This design was run with a modified .lib file in place of the original IHP SG13G2 PDK's. Gate delays, capacitances and power were changed (see the excerpt below), so these are not the results of the original IHP SG13G2. The PDK's .lef, .gds and wire RC files are unchanged.

File: src/rtl/reset_pulse_gen.sv
// Raw reset request generator: fixed-width registered reset pulse, then a quiet holdoff window.
// Power-on and synchronous requests both start pulses; req-initiated pulses are counted (saturating).
module reset_pulse_gen #(
  parameter int ASSERT_CYCLES  = 16,
  parameter int HOLDOFF_CYCLES = 8,
  parameter int CNT_W          = 8
) (
  input  logic             clk,
  input  logic             reset,
  input  logic             req,
  output logic             rst_out,
  output logic             busy,
  output logic             done,
  output logic [CNT_W-1:0] rst_count
);

  localparam int MAX_CYC = (ASSERT_CYCLES > HOLDOFF_CYCLES) ? ASSERT_CYCLES : HOLDOFF_CYCLES;
  localparam int CW      = (MAX_CYC > 1) ? $clog2(MAX_CYC) : 1;

  localparam logic [CW-1:0]    ASSERT_LOAD  = CW'(ASSERT_CYCLES - 1);
  localparam logic [CW-1:0]    HOLDOFF_LOAD = CW'(HOLDOFF_CYCLES - 1);
  localparam logic [CW-1:0]    CNT_ZERO     = {CW{1'b0}};
  localparam logic [CW-1:0]    CNT_ONE      = CW'(1);
  localparam logic [CNT_W-1:0] EVT_MAX      = {CNT_W{1'b1}};

  typedef enum logic [1:0] {
    IDLE    = 2'd0,
    ASSERT  = 2'd1,
    HOLDOFF = 2'd2
  } state_t;

  state_t          state_r, state_s;
  logic [CW-1:0]   cnt_r, cnt_s;
  logic            pend_r, pend_s;
  logic            inc_s;
  logic            done_s;

  // Saturating increment of the event counter; never wraps past all-ones.
  function automatic logic [CNT_W-1:0] sat_inc(input logic [CNT_W-1:0] val);
    if (val == EVT_MAX) begin
      sat_inc = val;
    end else begin
      sat_inc = val + CNT_W'(1);
    end
  endfunction

  // State, counter, pending flag and all registered outputs; reset restarts the power-on pulse.
  always_ff @(posedge clk or posedge reset) begin
    if (reset) begin
      state_r   <= ASSERT;
      cnt_r     <= ASSERT_LOAD;
      pend_r    <= 1'b0;
      rst_out   <= 1'b1;
      busy      <= 1'b1;
      done      <= 1'b0;
      rst_count <= {CNT_W{1'b0}};
    end else begin
      state_r <= state_s;
      cnt_r   <= cnt_s;
      pend_r  <= pend_s;
      rst_out <= (state_s == ASSERT);
      busy    <= (state_s != IDLE);
      done    <= done_s;
      if (inc_s) begin
        rst_count <= sat_inc(rst_count);
      end else begin
        rst_count <= rst_count;
      end
    end
  end

  // Next-state logic; a req in ASSERT wins over cnt==0 so the pulse extends from the last req.
  always_comb begin
    state_s = state_r;
    cnt_s   = cnt_r;
    pend_s  = pend_r;
    inc_s   = 1'b0;
    done_s  = 1'b0;
    case (state_r)
      IDLE: begin
        pend_s = 1'b0;
        if (req) begin
          state_s = ASSERT;
          cnt_s   = ASSERT_LOAD;
          inc_s   = 1'b1;
        end else begin
          state_s = IDLE;
        end
      end
      ASSERT: begin
        pend_s = 1'b0;
        if (req) begin
          cnt_s = ASSERT_LOAD;
          inc_s = 1'b1;
        end else if (cnt_r == CNT_ZERO) begin
          state_s = HOLDOFF;
          cnt_s   = HOLDOFF_LOAD;
        end else begin
          cnt_s = cnt_r - CNT_ONE;
        end
      end
      HOLDOFF: begin
        if (cnt_r == CNT_ZERO) begin
          pend_s = 1'b0;
          if (pend_r || req) begin
            state_s = ASSERT;
            cnt_s   = ASSERT_LOAD;
            inc_s   = 1'b1;
          end else begin
            state_s = IDLE;
            done_s  = 1'b1;
          end
        end else begin
          cnt_s  = cnt_r - CNT_ONE;
          pend_s = pend_r | req;
        end
      end
      default: begin
        // Unreachable encoding: park safely in IDLE with a cleared counter.
        state_s = IDLE;
        cnt_s   = CNT_ZERO;
        pend_s  = 1'b0;
      end
    endcase
  end

endmodule

File: config.mk
export PLATFORM = ihp-sg13g2
export DESIGN_NAME = reset_pulse_gen
export DESIGN_NICKNAME = d
export VERILOG_FILES = /design/src/rtl/reset_pulse_gen.sv
export SDC_FILE = /design/constraint.sdc
export NUM_CORES = 1
export LEC_CHECK = 0
export ABC_AREA = 1
export BUFFER_PORTS_ARGS = -buffer_cell sg13g2_buf_2
export CORE_AREA = 20 20 83 86
export CTS_CLUSTER_SIZE = 4
export DETAILED_ROUTE_END_ITERATION = 12
export DIE_AREA = 0 0 103 106
export GPL_TIMING_DRIVEN = 0
export LIB_FILES = /design/modified/sg13g2_stdcell_typ_1p20V_25C.lib
export PLACE_DENSITY = 0.75
export RECOVER_POWER = 50
export SLEW_MARGIN = 20
export SYNTH_ARGS = -nofsm -noshare
export SYNTH_HDL_FRONTEND = slang
export SYNTH_SLANG_ARGS = --single-unit
export TNS_END_PERCENT = 10
File: constraint.sdc
create_clock -name clk -period 1.35 [get_ports clk]
set_input_delay 0.27 -clock clk [delete_from_list [all_inputs] [get_ports clk]]
set_output_delay 0.27 -clock clk [all_outputs]
set_load 0.01 [all_outputs]
File: ihp-sg13g2_excerpts/config.mk
# From ihp-sg13g2/config.mk (excerpt)
# A value set with ?= is a default, which the design's own settings replace.
export DONT_USE_CELLS += \
sg13g2_lgcp_1 \
sg13g2_sighold \
sg13g2_slgcp_1 \
sg13g2_dfrbp_2
export IO_PLACER_V ?= Metal2
export IO_PLACER_H ?= Metal3
export CORE_MARGIN ?= 17.5
export PLACE_DENSITY ?= 0.65
export MIN_ROUTING_LAYER    ?= Metal2
export MAX_ROUTING_LAYER    ?= Metal5
File: ihp-sg13g2_excerpts/tech.lef
# From ihp-sg13g2/lef/sg13g2_tech.lef (excerpt)
LAYER Metal1
  TYPE ROUTING ;
  DIRECTION HORIZONTAL ;
  PITCH 0.42 ;
  WIDTH 0.16 ;
END Metal1
LAYER Metal2
  TYPE ROUTING ;
  DIRECTION VERTICAL ;
  PITCH 0.48 ;
  WIDTH 0.20 ;
END Metal2
LAYER Metal3
  TYPE ROUTING ;
  DIRECTION HORIZONTAL ;
  PITCH 0.42 ;
  WIDTH 0.20 ;
END Metal3
LAYER Metal4
  TYPE ROUTING ;
  DIRECTION VERTICAL ;
  PITCH 0.48 ;
  WIDTH 0.20 ;
END Metal4
LAYER Metal5
  TYPE ROUTING ;
  DIRECTION HORIZONTAL ;
  PITCH 0.42 ;
  WIDTH 0.20 ;
END Metal5
# From ihp-sg13g2/lef/sg13g2_stdcell.lef (excerpt)
SITE CoreSite
  CLASS CORE ;
  SIZE 0.48 BY 3.78 ;
END CoreSite
File: ihp-sg13g2_excerpts/setRC.tcl
# From ihp-sg13g2/setRC.tcl (excerpt)
# kohm/um and pF/um, for estimates until the routed wires are extracted.
set_layer_rc -layer Metal2 -resistance 2.53519E-03 -capacitance 1.69121E-04
set_layer_rc -layer Metal3 -resistance 1.54329E-03 -capacitance 1.82832E-04
set_layer_rc -layer Metal4 -resistance 6.31424E-04 -capacitance 1.66454E-04
set_layer_rc -layer Metal5 -resistance 6.84051E-04 -capacitance 8.57431E-05
set_wire_rc -signal -resistance 2.07259E-03 -capacitance 1.73072E-04
set_wire_rc -clock -resistance 2.48603E-03 -capacitance 1.44812E-04
File: ihp-sg13g2_excerpts/modified/cells.lib
/* Modified .lib (not the original IHP SG13G2 values) */
/* Excerpt of the modified library that the flow read. It holds, for a selection of cell families,
   the type with the most total area after synthesis of run 1. It also covers part of the worst
   setup path after synthesis of run 1. Delay tables are given for some arcs of that path, cut to
   the rows and columns near its slews and loads. The other tables are samples, cut to their first
   index points. Other cells, attributes and tables are omitted. */
/* /design/modified/sg13g2_stdcell_typ_1p20V_25C.lib (modified) */
library (sg13g2_stdcell_typ_1p20V_25C) {
  delay_model : table_lookup;
  capacitive_load_unit (1,pf);
  leakage_power_unit : "1pW";
  time_unit : "1ns";
  voltage_unit : "1V";
  input_threshold_pct_fall : 50;
  input_threshold_pct_rise : 50;
  nom_voltage : 1.2;
  output_threshold_pct_fall : 50;
  output_threshold_pct_rise : 50;
  slew_lower_threshold_pct_fall : 20;
  slew_lower_threshold_pct_rise : 20;
  slew_upper_threshold_pct_fall : 80;
  slew_upper_threshold_pct_rise : 80;
  power_lut_template (POWER_7x7ds1) {
    variable_1 : input_transition_time;
    variable_2 : total_output_net_capacitance;
  }
  lu_table_template (TIMING_DELAY_7x7ds1) {
    variable_1 : input_net_transition;
    variable_2 : total_output_net_capacitance;
  }
  power_lut_template (passive_POWER_7x1ds1) {
    variable_1 : input_transition_time;
  }
  cell (sg13g2_dfrbpq_1) {
    area : 48.9888;
    cell_leakage_power : 735.143;
    pin (Q) {
      direction : "output";
      function : "IQ";
      timing () {
        related_pin : "CLK";
        timing_sense : non_unate;
        timing_type : rising_edge;
        cell_rise (TIMING_DELAY_7x7ds1) {
          index_1 ("0.0186, 0.0966");
          index_2 ("0.0234, 0.039");
          values ( \
            "0.259221, 0.3099", \
            "0.303851, 0.354667" \
          );
        }
      }
    }
    pin (CLK) {
      direction : "input";
      capacitance : 0.00246502;
      rise_capacitance : 0.00264272;
      fall_capacitance : 0.00225769;
      internal_power () {
        rise_power (passive_POWER_7x1ds1) {
          index_1 ("0.0186, 0.0966, 0.174");
          values ( \
            "0.0140294, 0.0135388, 0.0135724" \
          );
        }
      }
    }
    pin (D) {
      direction : "input";
      capacitance : 0.00126346;
      rise_capacitance : 0.00125448;
      fall_capacitance : 0.00127245;
    }
    pin (RESET_B) {
      direction : "input";
      capacitance : 0.00452713;
      rise_capacitance : 0.00453597;
      fall_capacitance : 0.00451976;
    }
    ff (IQ,IQN) {
      clear : "RESET_B'";
      clocked_on : "CLK";
      next_state : "D";
    }
  }
  cell (sg13g2_inv_1) {
    area : 5.4432;
    cell_leakage_power : 50.4026;
    pin (Y) {
      direction : "output";
      function : "!(A)";
      internal_power () {
        related_pin : "A";
        rise_power (POWER_7x7ds1) {
          index_1 ("0.0186, 0.0966, 0.174");
          index_2 ("0.001, 0.0234");
          values ( \
            "0.00129061, 0.00165965", \
            "0.00129023, 0.00145422", \
            "0.00144619, 0.00140688" \
          );
        }
      }
    }
    pin (A) {
      direction : "input";
      capacitance : 0.00341227;
      rise_capacitance : 0.00347385;
      fall_capacitance : 0.00335069;
    }
  }
  cell (sg13g2_inv_2) {
    area : 7.2576;
    pin (Y) {
      direction : "output";
      function : "!(A)";
      timing () {
        related_pin : "A";
        timing_sense : negative_unate;
        timing_type : combinational;
        cell_fall (TIMING_DELAY_7x7ds1) {
          index_1 ("0.0186, 0.0966, 0.174, 0.3294");
          index_2 ("0.001, 0.0468");
          values ( \
            "0.0197252, 0.0817003", \
            "0.0390086, 0.133664", \
            "0.0489769, 0.172357", \
            "0.0614834, 0.230139" \
          );
        }
      }
    }
    pin (A) {
      direction : "input";
      capacitance : 0.00675311;
      rise_capacitance : 0.00687392;
      fall_capacitance : 0.00663229;
    }
  }
  cell (sg13g2_nand2_1) {
    area : 7.2576;
    cell_leakage_power : 56.8719;
    pin (Y) {
      direction : "output";
      function : "!(A*B)";
      timing () {
        related_pin : "A";
        timing_sense : negative_unate;
        timing_type : combinational;
        cell_rise (TIMING_DELAY_7x7ds1) {
          index_1 ("0.0186, 0.0966, 0.174");
          index_2 ("0.001, 0.0234, 0.039");
          values ( \
            "0.0247626, 0.0946777, 0.141805", \
            "0.0476391, 0.141169, 0.189977", \
            "0.0590554, 0.178006, 0.232643" \
          );
        }
        cell_fall (TIMING_DELAY_7x7ds1) {
          index_1 ("0.0186, 0.0966");
          index_2 ("0.001, 0.0234, 0.039");
          values ( \
            "0.0328627, 0.135315, 0.204792", \
            "0.057695, 0.180503, 0.250893" \
          );
        }
      }
      internal_power () {
        related_pin : "B";
        rise_power (POWER_7x7ds1) {
          index_1 ("0.0186, 0.0966");
          index_2 ("0.001, 0.0234");
          values ( \
            "0.0020716, 0.00222829", \
            "0.00190959, 0.00208372" \
          );
        }
      }
    }
    pin (A) {
      direction : "input";
      capacitance : 0.0026262;
      rise_capacitance : 0.00266415;
      fall_capacitance : 0.00258824;
    }
    pin (B) {
      direction : "input";
      capacitance : 0.00271009;
      rise_capacitance : 0.00281739;
      fall_capacitance : 0.00260278;
    }
  }
  cell (sg13g2_nand2_2) {
    area : 10.8864;
    pin (Y) {
      direction : "output";
      function : "!(A*B)";
      timing () {
        related_pin : "A";
        timing_sense : negative_unate;
        timing_type : combinational;
        cell_rise (TIMING_DELAY_7x7ds1) {
          index_1 ("0.174, 0.3294");
          index_2 ("0.001, 0.0468");
          values ( \
            "0.0522369, 0.17763", \
            "0.0639349, 0.23473" \
          );
        }
      }
    }
    pin (A) {
      direction : "input";
      capacitance : 0.00508837;
      rise_capacitance : 0.00517264;
      fall_capacitance : 0.00500412;
    }
    pin (B) {
      direction : "input";
      capacitance : 0.00519895;
      rise_capacitance : 0.0054166;
      fall_capacitance : 0.00498129;
    }
  }
  cell (sg13g2_nor2_1) {
    area : 7.2576;
    cell_leakage_power : 112.776;
    pin (Y) {
      direction : "output";
      function : "!(A+B)";
    }
    pin (A) {
      direction : "input";
      capacitance : 0.00331434;
      rise_capacitance : 0.00328328;
      fall_capacitance : 0.00334541;
    }
    pin (B) {
      direction : "input";
      capacitance : 0.00318178;
      rise_capacitance : 0.00326212;
      fall_capacitance : 0.00310142;
    }
  }
  cell (sg13g2_nor2b_2) {
    area : 12.7008;
    pin (Y) {
      direction : "output";
      function : "!(A+!B_N)";
      timing () {
        related_pin : "A";
        timing_sense : negative_unate;
        timing_type : combinational;
        cell_rise (TIMING_DELAY_7x7ds1) {
          index_1 ("0.0966, 0.174");
          index_2 ("0.001, 0.0468");
          values ( \
            "0.0800363, 0.315499", \
            "0.096257, 0.367882" \
          );
        }
      }
    }
    pin (A) {
      direction : "input";
      capacitance : 0.0061821;
      rise_capacitance : 0.0063525;
      fall_capacitance : 0.00601171;
    }
    pin (B_N) {
      direction : "input";
      capacitance : 0.00292171;
      rise_capacitance : 0.00297027;
      fall_capacitance : 0.00287315;
    }
  }
  cell (sg13g2_o21ai_1) {
    area : 9.072;
    cell_leakage_power : 148.169;
    pin (Y) {
      direction : "output";
      function : "!((A1+A2)*B1)";
      timing () {
        related_pin : "A1";
        timing_sense : negative_unate;
        timing_type : combinational;
        cell_rise (TIMING_DELAY_7x7ds1) {
          index_1 ("0.0186, 0.0966, 0.174");
          index_2 ("0.001, 0.0234, 0.039");
          values ( \
            "0.0721888, 0.241517, 0.357463", \
            "0.102976, 0.276515, 0.392766", \
            "0.122995, 0.306466, 0.423143" \
          );
        }
      }
    }
    pin (A1) {
      direction : "input";
      capacitance : 0.00384357;
      rise_capacitance : 0.00394917;
      fall_capacitance : 0.00373797;
    }
    pin (A2) {
      direction : "input";
      capacitance : 0.00380828;
      rise_capacitance : 0.0040214;
      fall_capacitance : 0.00359517;
    }
    pin (B1) {
      direction : "input";
      capacitance : 0.00365898;
      rise_capacitance : 0.00376157;
      fall_capacitance : 0.00355639;
    }
  }
  cell (sg13g2_xnor2_1) {
    area : 14.5152;
    cell_leakage_power : 253.197;
    pin (Y) {
      direction : "output";
      function : "!(A^B)";
      timing () {
        related_pin : "A";
        timing_sense : non_unate;
        timing_type : combinational;
        cell_rise (TIMING_DELAY_7x7ds1) {
          index_1 ("0.0186, 0.0966");
          index_2 ("0.001, 0.0234");
          values ( \
            "0.0924734, 0.316906", \
            "0.139294, 0.371591" \
          );
        }
      }
    }
    pin (A) {
      direction : "input";
      capacitance : 0.00550935;
      rise_capacitance : 0.00554188;
      fall_capacitance : 0.00547683;
    }
    pin (B) {
      direction : "input";
      capacitance : 0.00498654;
      rise_capacitance : 0.00500742;
      fall_capacitance : 0.00496567;
    }
  }
}
The following results are with the modified .lib, not the original.
# [Word-level counts from Yosys, hierarchy flattened]
# Cells that the tools add are included.
[classes] addsub=2 n_mul=0 div=0 n_lt_le_gt_ge=0 n_eq_ne=6 shifts=0 n_mux=21 bitwise_logic=2 reduce_logical=7
[op_table] cell="two-way mux 4 bit" n=5
[op_table] cell="case mux 4 bit (3 select lines)" n=1
[op_table] cell="two-way mux 1 bit" n=10
[op_table] cell="adder 8 x 1 -> 8 bit, second input constant" n=1
[op_table] cell="equality test 8 bit, second input constant" n=1
[op_table] cell="two-way mux 2 bit" n=3
[op_table] cell="case mux 2 bit (3 select lines)" n=1
[op_table] cell="equality test 2 x 1 -> 1 bit, second input constant" n=2
[op_table] cell="logical NOT 4 bit" n=1
[op_table] cell="AND reduction 2 bit" n=2
[op_table] cell="subtractor 4 x 1 -> 4 bit, second input constant" n=1
[op_table] cell="!= test 3 bit, second input constant" n=1
[op_table] cell="equality test 2 bit, second input constant" n=1
[op_table] cell="logical NOT 2 bit" n=1
[op_table] cell="!= test 2 bit, second input constant" n=1
[op_table] cell="case mux 1 bit (2 select lines)" n=1
[op_table] cell="nonzero test 2 bit" n=1
[op_table] cell="OR reduction 2 bit" n=1
[op_table] cell="logical OR 1 bit" n=1
[op_table] cell="inverter 1 bit" n=1
[op_table] cell="bitwise OR 1 bit" n=1
[word_totals] regBits=18 latch_bits=0 ram_bits=0 rom_bits=0 inputBits=3 out_inout_bits=11 n_memories=0

# [Logic depth before layout (Yosys ltp)]
# Gate-level depths: netlist of run 1.
[depth] word_depth=5 ltp_mapped=9

# [Least setup slack after synthesis of run 1]
# No wires, ideal clock.
[synth_timing] path_kind="register to register" startpoint="register rst_count[0]" endpoint="register rst_count[5]" setup_ns=0.140 arrival_time_ns=1.168 required_ns=1.210 slack_ns=0.042 path_stages_with_launch=8 path_cell_list="dfrbpq_1 > nand3_1 > nor2b_2 > nand4_1 > nand2_2 > inv_2 > nand2_1 > nand2_1"
[synth_via] elab_chain_cells=3 elab_cells_between_ends=4
[synth_lines] item="from (decl)" line="14" source="output logic [CNT_W-1:0] rst_count"
[synth_lines] item="from (signal assigned)" line="56" source="rst_count <= {CNT_W{1'b0}};"
[synth_lines] item="from (signal assigned)" line="65" source="rst_count <= sat_inc(rst_count);"
[synth_lines] item="from (signal assigned)" line="67" source="rst_count <= rst_count;"
[synth_lines] item="parallel branches: the longest is 3 deep, another holds adder 8 x 1 -> 8 bit"
# Parallel ways; which one is timed is not known.
# A chain may end at the register's enable or synchronous reset.

# [Worst setup path after layout of run 1]
[layout_timing] startpoint="register cnt_r[1]" endpoint="register cnt_r[3]"
[layout_via] elab_chain_cells=4 elab_cells_between_ends=8
[layout_lines] item="from (decl)" line="33" source="logic [CW-1:0] cnt_r, cnt_s;"
[layout_lines] item="from (signal assigned)" line="59" source="cnt_r <= cnt_s;"
[layout_lines] item="subtractor 4 x 1 -> 4 bit / logical NOT 4 bit (equally long branches)"
[layout_lines] item="two-way mux 4 bit" line="95" source="end else if (cnt_r == CNT_ZERO) begin"
[layout_lines] item="two-way mux 4 bit" line="92" source="if (req) begin"
[layout_lines] item="case mux 4 bit (3 select lines)" line="79" source="case (state_r)"
# Parallel ways exist; a longest one is shown, timed or not.

# [Cells and area after synthesis of run 1, for the excerpt's cell types]
[synth_cell_usage] cell_type="dfrbpq_1" n=17 area_um2=832.8
[synth_cell_usage] cell_type="nand2_1" n=49 area_um2=355.6
[synth_cell_usage] cell_type="inv_1" n=18 area_um2=98.0
[synth_cell_usage] cell_type="o21ai_1" n=4 area_um2=36.3
[synth_cell_usage] cell_type="nand2_2" n=3 area_um2=32.7
[synth_cell_usage] cell_type="xnor2_1" n=2 area_um2=29.0
[synth_cell_usage] cell_type="nor2_1" n=2 area_um2=14.5
[synth_cell_usage] cell_type="nor2b_2" n=1 area_um2=12.7
[synth_cell_usage] cell_type="inv_2" n=1 area_um2=7.3
[synth_cell_usage] cell_type="types not in the excerpt (5)" n=25 area_um2=250.4
[synth_cell_usage] cell_type="total" n=122 area_um2=1669.2

# [Worst setup path after synthesis of run 1, arc by arc]
# No wires, ideal clock.
[synth_launch] path_kind="register to register" launch_clock_arrival_ns=0.0000
[synth_path_arcs] cell_type="dfrbpq_1" arc="CLK to Q" edge_in_out="rise to rise" input_transition_ns=0.0000 fanout=6 load_pF=0.0256 arc_delay_ns=0.2558
[synth_path_arcs] cell_type="nand3_1" arc="C to Y" edge_in_out="rise to fall" input_transition_ns=0.1310 fanout=3 load_pF=0.0146 arc_delay_ns=0.1944
[synth_path_arcs] cell_type="nor2b_2" arc="A to Y" edge_in_out="fall to rise" input_transition_ns=0.1642 fanout=6 load_pF=0.0163 arc_delay_ns=0.1832
[synth_path_arcs] cell_type="nand4_1" arc="A to Y" edge_in_out="rise to fall" input_transition_ns=0.1639 fanout=6 load_pF=0.0180 arc_delay_ns=0.2726
[synth_path_arcs] cell_type="nand2_2" arc="A to Y" edge_in_out="fall to rise" input_transition_ns=0.2605 fanout=8 load_pF=0.0255 arc_delay_ns=0.1394
[synth_path_arcs] cell_type="inv_2" arc="A to Y" edge_in_out="rise to fall" input_transition_ns=0.1140 fanout=2 load_pF=0.0052 arc_delay_ns=0.0505
[synth_path_arcs] cell_type="nand2_1" arc="A to Y" edge_in_out="fall to rise" input_transition_ns=0.0343 fanout=1 load_pF=0.0027 arc_delay_ns=0.0349
[synth_path_arcs] cell_type="nand2_1" arc="A to Y" edge_in_out="rise to fall" input_transition_ns=0.0295 fanout=1 load_pF=0.0013 arc_delay_ns=0.0376
[synth_capture] arrival_time_ns=1.1684 required_ns=1.2101 slack_ns=0.0417

The following results are with the modified .lib, not the original.
==> results of run 1 <==
worst paths after layout:
check                                         start                        to  cells after the start
setup / recovery               cnt_r[1]$_DFFE_PP1P_      cnt_r[3]$_DFFE_PP1P_                      8
hold / removal                                reset  rst_count[7]$_DFFE_PP0P_                      2
setup reg to reg               cnt_r[1]$_DFFE_PP1P_      cnt_r[3]$_DFFE_PP1P_                      8
hold reg to reg            rst_count[7]$_DFFE_PP0P_  rst_count[7]$_DFFE_PP0P_                      1
max in group asynchronous                     reset  rst_count[5]$_DFFE_PP0P_                      3
min in group clk           rst_count[7]$_DFFE_PP0P_  rst_count[7]$_DFFE_PP0P_                      1
power breakdown:
part / switching, mW / internal (mW) / total (mW)
combinational: 0.103 / 0.114 / 0.217
sequential: 0.0467 / 0.972 / 1.02
clock: 0.117 / 0.129 / 0.246
final cells by class:
cell class                      instances  area [µm²]  share of cell area [%]
Sequential cell                        17         835                    43.4
Multi-Input combinational cell         86         738                    38.4
Timing Repair Buffer                   22         176                    9.16
Inverter                               19         105                    5.48
Clock buffer                            8        67.1                    3.49
sequential cells by signal, indices dropped and copies added, names as in the netlist:
name and cells:
state_r 2, pend_r 1, done 1, cnt_r 4
rst_count 8, busy 1
per-stage QoR:
stage / power [mW] / instances / TNS (ps) / utilization, %
2_1_floorplan: 1.15 / 122 / 0 / -
3_3_place_gp: 1.23 / 135 / -1080 / 47.4
3_5_place_dp: 1.25 / 138 / -1480 / 47.9
4_1_cts: 1.49 / 148 / 0 / 50.1
5_1_grt: 1.54 / 152 / -9.96 / 50.9
6_report: 1.48 / 152 / 0 / 50.9
metal layers:
metal	global-route usage [%]	vias up	routed length, µm
Metal3	5.56	20	1100
Metal4	0	0	59
Metal5	0	-	0
Metal1	-	449	-
Metal2	12.0	370	1730
worst register-to-register path, delay by kind of cell (launching register included):
family / cells / stage delay [ps]
buf+inv: 2 / 200
flops: 1 / 250
simple gates: 6 / 630
logic make-up (layout without fill, tap and decap cells):
kind of cell,Yosys count,in the layout,share of synthesized area [%]
simple gates,79,79,39.0
buf+inv,19,49,6.30
compound gates,4,4,2.17
xor+xnor,3,3,2.61
flops,17,17,49.9
synth_stat cells:
cell	count	share of area, %
o21ai_1	4	2.2
nor2_1	2	0.87
xnor2_1	2	1.7
dfrbpq_1	17	50
inv_2	1	0.43
nor2b_2	1	0.76
nand3b_1	3	2.3
nand2b_1	5	2.7
nand2_1	49	21
nand2_2	3	2.0
nand4_1	4	2.6
nand3_1	12	6.5
inv_1	18	5.9
xor2_1	1	0.87
repair_timing:
action,in CTS,in global routing
pin swaps,1,3
setup buffers,2,4
setup endpoints to repair,7,12
gates resized for setup,0,3
==> reports/metrics.cfg, run 1 <==
[finish]
final_area_um2 = 1920
syn2layout_area_growth_pct = 15.1
final_common_cell = nand2_1
layout.nets = 154
antenna-diode-count = 0
drive_above_1_share_pct = 14.5
fillers = 238
final_cell_mix = nand2_1 (47), inv_1 (18), dfrbpq_1 (16), buf_1 (16), buf_2 (14)

[timing]
hold_viol = 0
worst_pin_slew_ps = 224
slew_violations = 0
skew_ps = 9.32
drv_fanout = 0
finalSetupViolCount = 0
fin_ws_ps = 120
post-route-period-util_pct = 91.1
fin_crit_ps = 1230
slew_headroom_pct = 91.1
hold_slack_ps = 329
max_freq_mhz = 813

[synth]
syn-num-nets = 125
yosys_warnings = 1
synth-seq-cells = 17
synth_area_per_cell_um2 = 13.7
yosysUniqueCellTypes = 14
syn_area_um2 = 1670
ys_seq_area_share_pct = 49.9
synth_cells = 122

[setup_path]
critPathBufInv = 2
worstSetupEndpointType = flip-flop
cp_top_family = simple AND/OR/NAND/NOR gates
cp_max_fo = 4
crit_path_cell_trace = nand3_1, inv_1, nand2_1, inv_1, nand4_1, nand2_2, nand2_1, nand2_1
r2r_slack_ps = 120
crit_type = flip-flop to flip-flop
cp-start-kind = flip-flop
cp_common_cell = nand2_1
slowest_stage = dfrbpq_1
arrival_ps = 1290
slowest_delay_ps = 250
required_ps = 1410

[pwr]
power_density_nw_per_um2 = 771
power.leakage_nw = 143
vdd_drop_max_uv = 5150

[drt]
post_drt_wl_per_cell_um = 19.0
drt_iter0_markers = 81
route.vias.total = 839
drt-total-wl_um = 2880
drt_first_pass_iters = 4
ant_nets = 0
route.detailed.drc = 0
vias_per_cell = 5.52

[die]
tap_cells = 0
die_y_um = 106
core-area_um2 = 3770
dieArea_um2 = 10900
initial_core_util_pct = 44.2
rows = 16
fp.dieW_um = 103
ios = 14

[global_route]
antenna_found_initial = 0
track_usage_pct = 4.15
grt_max_degree = 9
first_global_vias = 837
grt_overflow = 0
grt_pass1_wl_um = 4800

[run_status]
status = finished, final reports clean

[clock_tree]
cts_buffers = 5
h-tree-depth = 2
cts_hold_buf = 0
clk_path_buf_depth = 2
cts_sinks = 17
clkSlewWorstSetupHoldPaths_ps = 60
cts_tree = built
root_buffer = buf_2
clk_latency_ps = 210

[placement]
hpwlAfterDp_um = 2130
dpl_worst_slack_ps = -225
place_area_um2 = 1810
place.gp.congestion = 0.470
io_buffers = 13

[run]
drv_cap = 0

[worst_hold_path]
min_path_type = input pin to async pin

(Power assumes the default switching activity.)
==> inputs of run 2 (changes only) <==
--- a/config.mk
+++ b/config.mk
@@ -8,13 +8,13 @@
 export ABC_AREA = 1
 export BUFFER_PORTS_ARGS = -buffer_cell sg13g2_buf_2
 export CORE_AREA = 20 20 83 86
+export CTS_CLUSTER_DIAMETER = 200
 export CTS_CLUSTER_SIZE = 4
 export DETAILED_ROUTE_END_ITERATION = 12
 export DIE_AREA = 0 0 103 106
 export GPL_TIMING_DRIVEN = 0
 export LIB_FILES = /design/modified/sg13g2_stdcell_typ_1p20V_25C.lib
 export PLACE_DENSITY = 0.75
-export RECOVER_POWER = 50
 export SLEW_MARGIN = 20
 export SYNTH_ARGS = -nofsm -noshare
 export SYNTH_HDL_FRONTEND = slang
==> constraint.sdc (replaced) <==
create_clock -name clk -period 1.1 [get_ports clk]
set_input_delay 0.22 -clock clk [delete_from_list [all_inputs] [get_ports clk]]
set_output_delay 0.22 -clock clk [all_outputs]
set_load 0.01 [all_outputs]
The following results are with the modified .lib, not the original.
==> run 2 against run 1 <==
Compared with the run above:
- the flow now finishes with violations (setup timing)
- sequential share of layout area is 2.3 points lower
- fmax is 7.4% higher
- worst hold slack worse by 52 ps
- flip-flop and latch count stayed put
- wire length is 9.8% higher
- sequential power is 22% higher
- final area is 7.1% higher
- largest power group unchanged
==> reports/metrics.cfg, run 2 (synthesis gave the netlist of run 1 again) <==
[run_status]
status = complete, but fails checks
failed_checks = setup timing

[clock_tree]
cts_sinks = 17  ; unchanged
cts_hold_buf = 0  ; unchanged
root_buffer = buf_2
clk_path_buf_depth = 2  ; unchanged
clk_latency_ps = 210  ; about the same
cts_buffers = 5  ; unchanged
cts_tree = built
clkSlewWorstSetupHoldPaths_ps = 60  ; about the same
h-tree-depth = 2  ; unchanged

[timing]
max_freq_mhz = 873  ; +7.4%
worst_pin_slew_ps = 231  ; +6.76 ps
slew_headroom_pct = 90.8  ; -0.27 points
fin_ws_ps = -45.5  ; -166 ps
fin_crit_ps = 1150  ; -84.5 ps
rsz0062_at_grt = yes
hold_viol = 0  ; unchanged
tns_ps = -196  ; -196 ps
skew_ps = 5.71  ; -3.61 ps
slew_violations = 0  ; unchanged
finalSetupViolCount = 10  ; +10
post-route-period-util_pct = 104  ; +13 points
drv_fanout = 0  ; unchanged

[pwr]
power.leakage_nw = 134  ; -5.7%
power_density_nw_per_um2 = 902  ; +17%
switchingPower_mw = 0.327  ; +23%
internal-power_mw = 1.53  ; +26%
switching_share_pct = 17.6  ; -0.38 points
pwr-share-comb_pct = 16.9  ; +2.3 points
seqPwrFrac_pct = 66.8  ; -1.9 points
vdd_drop_max_uv = 5300  ; +3.0%
pwr-share-clk_pct = 16.3  ; -0.3 points

[finish]
final_common_cell = nand2_1
post-route-util_pct = 54.5  ; +3.6 points
top_register = rst_count
largest_reg_flops = 8  ; unchanged
drive_above_1_share_pct = 26.2  ; +12 points
reg_top3 = rst_count x8, cnt_r x4, state_r x2
antenna-diode-count = 0  ; unchanged
syn2layout_area_growth_pct = 23.3
layout.nets = 166  ; +7.8%
final_cell_mix = nand2_1 (41), buf_1 (22), buf_2 (20)

[global_route]
antenna_found_initial = 0  ; unchanged
track_usage_pct = 4.58  ; +0.42 points
grt_pass1_wl_um = 5290  ; +10%
grt_overflow = 0  ; unchanged
grt_max_degree = 9  ; unchanged
first_global_vias = 886  ; +5.9%

[die]
ios = 14  ; unchanged
fp.dieW_um = 103  ; unchanged
dieArea_um2 = 10900  ; unchanged
die_y_um = 106  ; unchanged
core-area_um2 = 3770  ; unchanged
initial_core_util_pct = 44.2  ; unchanged
rows = 16  ; unchanged
tap_cells = 0  ; unchanged

[drt]
ant_nets = 0  ; unchanged
drt-total-wl_um = 3170  ; +9.8%
route.vias.total = 880  ; +4.9%
post_drt_wl_per_cell_um = 19.3  ; +1.8%
vias_per_cell = 5.37  ; -2.8%
wl_metal2_um = 1880  ; +8.8%
route.metal4.wl_um = 136  ; +130%
drt_first_pass_iters = 4  ; unchanged
route.detailed.drc = 0  ; unchanged
drt_iter0_markers = 28  ; -65%
wl_metal3_um = 1150  ; +4.9%

[worst_hold_path]
min_path_type = input pin to async pin

[setup_path]
reg2reg_from = cnt_r[1]$_DFFE_PP1P_
cp-start-kind = flip-flop
required_ps = 1180  ; -230 ps
r2r-end = rst_count[5]$_DFFE_PP0P_
crit_type = flip-flop to flip-flop
r2r_slack_ps = -50  ; -170 ps
worstSetupEndpointType = flip-flop
cp_max_fo = 8  ; +4
rr_worst_depth = 8  ; unchanged
arrival_ps = 1220  ; -70 ps

[placement]
hpwlAfterDp_um = 2100  ; -1.3%
dpl_worst_slack_ps = -448  ; -223 ps
io_buffers = 13  ; unchanged
place.gp.congestion = 0.473  ; +0.62%

[run]
drv_cap = 0  ; unchanged

[run 2: cell types whose count changed in the layout (fill, tap and decap cells not counted), sizes merged]
| cell | before | now |
|---|---|---|
| buf | 30 | 42 |
[run 2: critical path: stages, from the launching register on]
cell	delay [ps]
dfrbpq_2	230
nand3_1	160
inv_2	80
nand4_1	120
nand2_2	90
nand2_2	160
inv_2	80
nand2_1	60
nand2_1	30
[run 2: per-stage QoR]
step / instance area, µm² / total power, mW / instances / hold slack, ps
after global routing: 2060 / 1.93 / 164 / 256
after floorplan: 1670 / 1.42 / 122 / 313
after global placement: 1790 / 1.52 / 135 / 328
after CTS: 2040 / 1.86 / 163 / 273
final: 2060 / 1.86 / 164 / 277
after detailed placement: 1810 / 1.53 / 138 / 341
[run 2: what timing repair did]
action	in CTS	in global routing
setup endpoints to repair	13	15
resized for setup	13	2
setup buffers	17	1
pin swaps	5	4
[run 2: power groups by stage]
stage	clock network (mW)	registers [mW]	logic (mW)
2_1_floorplan	0	1.29	0.134
3_3_place_gp	0	1.28	0.233
3_5_place_dp	0	1.28	0.258
4_1_cts	0.308	1.24	0.318
5_1_grt	0.339	1.24	0.349
6_report	0.303	1.24	0.313
[run 2: worst max-delay path by stage]
stage | start | to | slack, ps | cells after the start
3_3_place_gp | rst_count[0]$_DFFE_PP0P_ | rst_count[6]$_DFFE_PP0P_ | -380 | 7
6_report | cnt_r[1]$_DFFE_PP1P_ | rst_count[5]$_DFFE_PP0P_ | -50 | 8
4_1_cts | cnt_r[2]$_DFFE_PP1P_ | rst_count[6]$_DFFE_PP0P_ | -10 | 8
5_1_grt | cnt_r[1]$_DFFE_PP1P_ | rst_count[5]$_DFFE_PP0P_ | -140 | 8
3_5_place_dp | rst_count[0]$_DFFE_PP0P_ | rst_count[6]$_DFFE_PP0P_ | -450 | 7
2_1_floorplan | rst_count[1]$_DFFE_PP0P_ | rst_count[5]$_DFFE_PP0P_ | -170 | 7
[run 2: area by class of cell]
| type | instances | area, µm² |
|---|---|---|
| Clock buffer | 8 | 67.1 |
| Fill cell | 224 | 1720 |
| Inverter | 19 | 111 |
| Multi-Input combinational cell | 86 | 760 |
| Sequential cell | 17 | 846 |
| Timing Repair Buffer | 34 | 274 |
[run 2: layer usage]
metal / global-route usage (%) / part of all wire (%)
Metal4: 0 / 4.3
Metal5: 0 / 0
Metal2: 14.0 / 59
Metal3: 5.63 / 36
==> inputs of run 3 (changes only) <==
--- a/config.mk
+++ b/config.mk
@@ -9,10 +9,8 @@
 export BUFFER_PORTS_ARGS = -buffer_cell sg13g2_buf_2
 export CORE_AREA = 20 20 83 86
 export CTS_CLUSTER_DIAMETER = 200
-export CTS_CLUSTER_SIZE = 4
 export DETAILED_ROUTE_END_ITERATION = 12
 export DIE_AREA = 0 0 103 106
-export GPL_TIMING_DRIVEN = 0
 export LIB_FILES = /design/modified/sg13g2_stdcell_typ_1p20V_25C.lib
 export PLACE_DENSITY = 0.75
 export SLEW_MARGIN = 20
The following results are with the modified .lib, not the original.
==> run 3 against run 2 <==
Compared with the run above:
- the run still ends with setup timing unresolved
- final area is 0.79% higher
- utilization up 0.43 points
- flip-flop and latch count is the same
- fmax is 2.4% higher
- clock skew about the same
- first-iteration DRC count increased by 71%
- worst hold slack gained 45 ps
- worst setup slack better by 27 ps
- via count rose by 0.57%
==> reports/metrics.cfg, run 3 (synthesis gave the netlist of run 1 again) <==
[run_status]
status = complete, but fails checks
failed_checks = setup timing

[clock_tree]
cts_sinks = 17  ; unchanged
h-tree-depth = 2  ; unchanged
cts_tree = built
cts_buffers = 5  ; unchanged
clk_latency_ps = 200  ; about the same
clkSlewWorstSetupHoldPaths_ps = 60  ; about the same
clk_path_buf_depth = 2  ; unchanged
root_buffer = buf_2

[global_route]
grt_max_degree = 9  ; unchanged
track_usage_pct = 4.22  ; -0.36 points
grt_pass1_wl_um = 5040  ; -4.8%
grt_overflow = 0  ; unchanged
first_global_vias = 873  ; -1.5%
antenna_found_initial = 0  ; unchanged

[finish]
regArea_um2 = 844  ; -0.21%
final_area_um2 = 2070  ; +0.79%
layout.nets = 168  ; +1.2%
drive_above_1_share_pct = 26.5  ; +0.29 points
post-route-util_pct = 55.0  ; +0.43 points
syn2layout_area_growth_pct = 24.2
antenna-diode-count = 0  ; unchanged
reg_top3 = rst_count x8, cnt_r x4, state_r x2
multi_input_area_um2 = 760  ; unchanged
top_register = rst_count
final_common_cell = nand2_1
largest_reg_flops = 8  ; unchanged
fillers = 240  ; +7.1%
final_cell_mix = nand2_1 (41), buf_2 (23), buf_1 (21)

[pwr]
power.leakage_nw = 130  ; -3.0%
p_total_mw = 1.86  ; +0.49%
pwr-share-comb_pct = 17.7  ; +0.8 points
pwr-share-clk_pct = 15.7  ; -0.6 points
switching_share_pct = 17.5  ; -0.064 points
internal-power_mw = 1.54  ; +0.56%
power_density_nw_per_um2 = 899  ; -0.31%
vdd_drop_max_uv = 9410  ; +77%
seqPwrFrac_pct = 66.6  ; -0.2 points
switchingPower_mw = 0.327  ; +0.12%

[drt]
drt_first_pass_iters = 4  ; unchanged
drt-total-wl_um = 2980  ; -5.9%
post_drt_wl_per_cell_um = 18.0  ; -7.0%
ant_nets = 0  ; unchanged
drt_iter0_markers = 48  ; +71%
route.vias.total = 885  ; +0.57%
route.detailed.drc = 0  ; unchanged
vias_per_cell = 5.33  ; -0.64%

[die]
rows = 16  ; unchanged
dieArea_um2 = 10900  ; unchanged
die_y_um = 106  ; unchanged
core-area_um2 = 3770  ; unchanged
tap_cells = 0  ; unchanged
fp.dieW_um = 103  ; unchanged
initial_core_util_pct = 44.2  ; unchanged
ios = 14  ; unchanged

[setup_path]
arrival_ps = 1190  ; -30 ps
crit_type = flip-flop to flip-flop
cp_max_fo = 8  ; unchanged
cp-start-kind = flip-flop
required_ps = 1170  ; about the same
worstSetupEndpointType = flip-flop

[timing]
drv_fanout = 0  ; unchanged
finalSetupViolCount = 7  ; -3
slew_headroom_pct = 93.2  ; +2.4 points
fin_ws_ps = -18.5  ; +27.0 ps
post-route-period-util_pct = 102  ; -2.5 points
fin_crit_ps = 1120  ; -27.0 ps
rsz0062_at_grt = yes
hold_viol = 0  ; unchanged
worst_pin_slew_ps = 172  ; -59.3 ps
slew_violations = 0  ; unchanged
tns_ps = -66.1  ; +130 ps
skew_ps = 6.15  ; +0.442 ps
max_freq_mhz = 894  ; +2.4%

[worst_hold_path]
min_path_type = input pin to flip-flop

[placement]
hpwlAfterDp_um = 2260  ; +7.9%
io_buffers = 13  ; unchanged
place_area_um2 = 1950  ; +7.4%
dpl_worst_slack_ps = -35.2  ; +413 ps
place.gp.congestion = 0.474  ; about the same

[run]
drv_cap = 0  ; unchanged

## run 3: changes by cell type in the layout (fill, tap and decap cells not counted)
cell / delta
dfrbpq_2: -1
dfrbpq_1: +1
inv_2: -1
buf_2: +3
inv_1: +1
buf_1: -1
## run 3: per-layer routing
| layer | wire, µm | track usage, % | vias to the layer above |
|---|---|---|---|
| Metal3 | 1130 | 5.46 | 20 |
| Metal5 | 0 | 0 | - |
| Metal2 | 1780 | 12.5 | 386 |
| Metal1 | - | - | 479 |
| Metal4 | 66 | 0 | 0 |
## run 3: layout make-up
class	count	share of cell area, %
multi-input cells	86	36.7
clock buffers	8	3.24
repair buffers	36	14.2
inverters	19	5.25
flip-flops and latches	17	40.7
## run 3: final timing paths
| path | from | to | slack (ps) | cells past startpoint |
|---|---|---|---|---|
| setup reg to reg | rst_count[0]$_DFFE_PP0P_ | rst_count[6]$_DFFE_PP0P_ | -20 | 7 |
| setup / recovery | rst_count[0]$_DFFE_PP0P_ | rst_count[6]$_DFFE_PP0P_ | -20 | 7 |
| max in group asynchronous | reset | done$_DFF_PP0_ | 560 | 3 |
| hold reg to reg | cnt_r[2]$_DFFE_PP1P_ | cnt_r[2]$_DFFE_PP1P_ | 340 | 2 |
| hold / removal | req | pend_r$_DFF_PP0_ | 320 | 5 |
| min in group asynchronous | reset | cnt_r[2]$_DFFE_PP1P_ | 340 | 2 |
## run 3: timing repair
item                                    in CTS  in global routing
gates cloned                                 0                  0
hold buffers                                 0                  0
setup buffers                                0                  3
gates resized for setup                      4                 12
pin swaps                                    4                  7
endpoints found under the setup margin      11                 14
## run 3: through the flow
stage               cells  hold WS (ps)
CTS                   164           310
floorplan             122           313
global route          166           339
detailed placement    156           333
finish                166           322
global placement      156           328
## run 3: power groups by stage
| stage | clock network, mW | logic (mW) | registers, mW |
|---|---|---|---|
| global placement | 0 | 0.317 | 1.25 |
| CTS | 0.302 | 0.330 | 1.24 |
| finish | 0.292 | 0.330 | 1.24 |
| global route | 0.327 | 0.365 | 1.24 |
| floorplan | 0 | 0.134 | 1.29 |
| detailed placement | 0 | 0.327 | 1.25 |
## run 3: critical path: stages (launching register included)
cell and delay [ps]:
dfrbpq_2 230, nand3_1 140, nor2b_2 130, nand4_1 200
nand2_2 150, inv_2 60, nand2_1 40, nand2_1 50
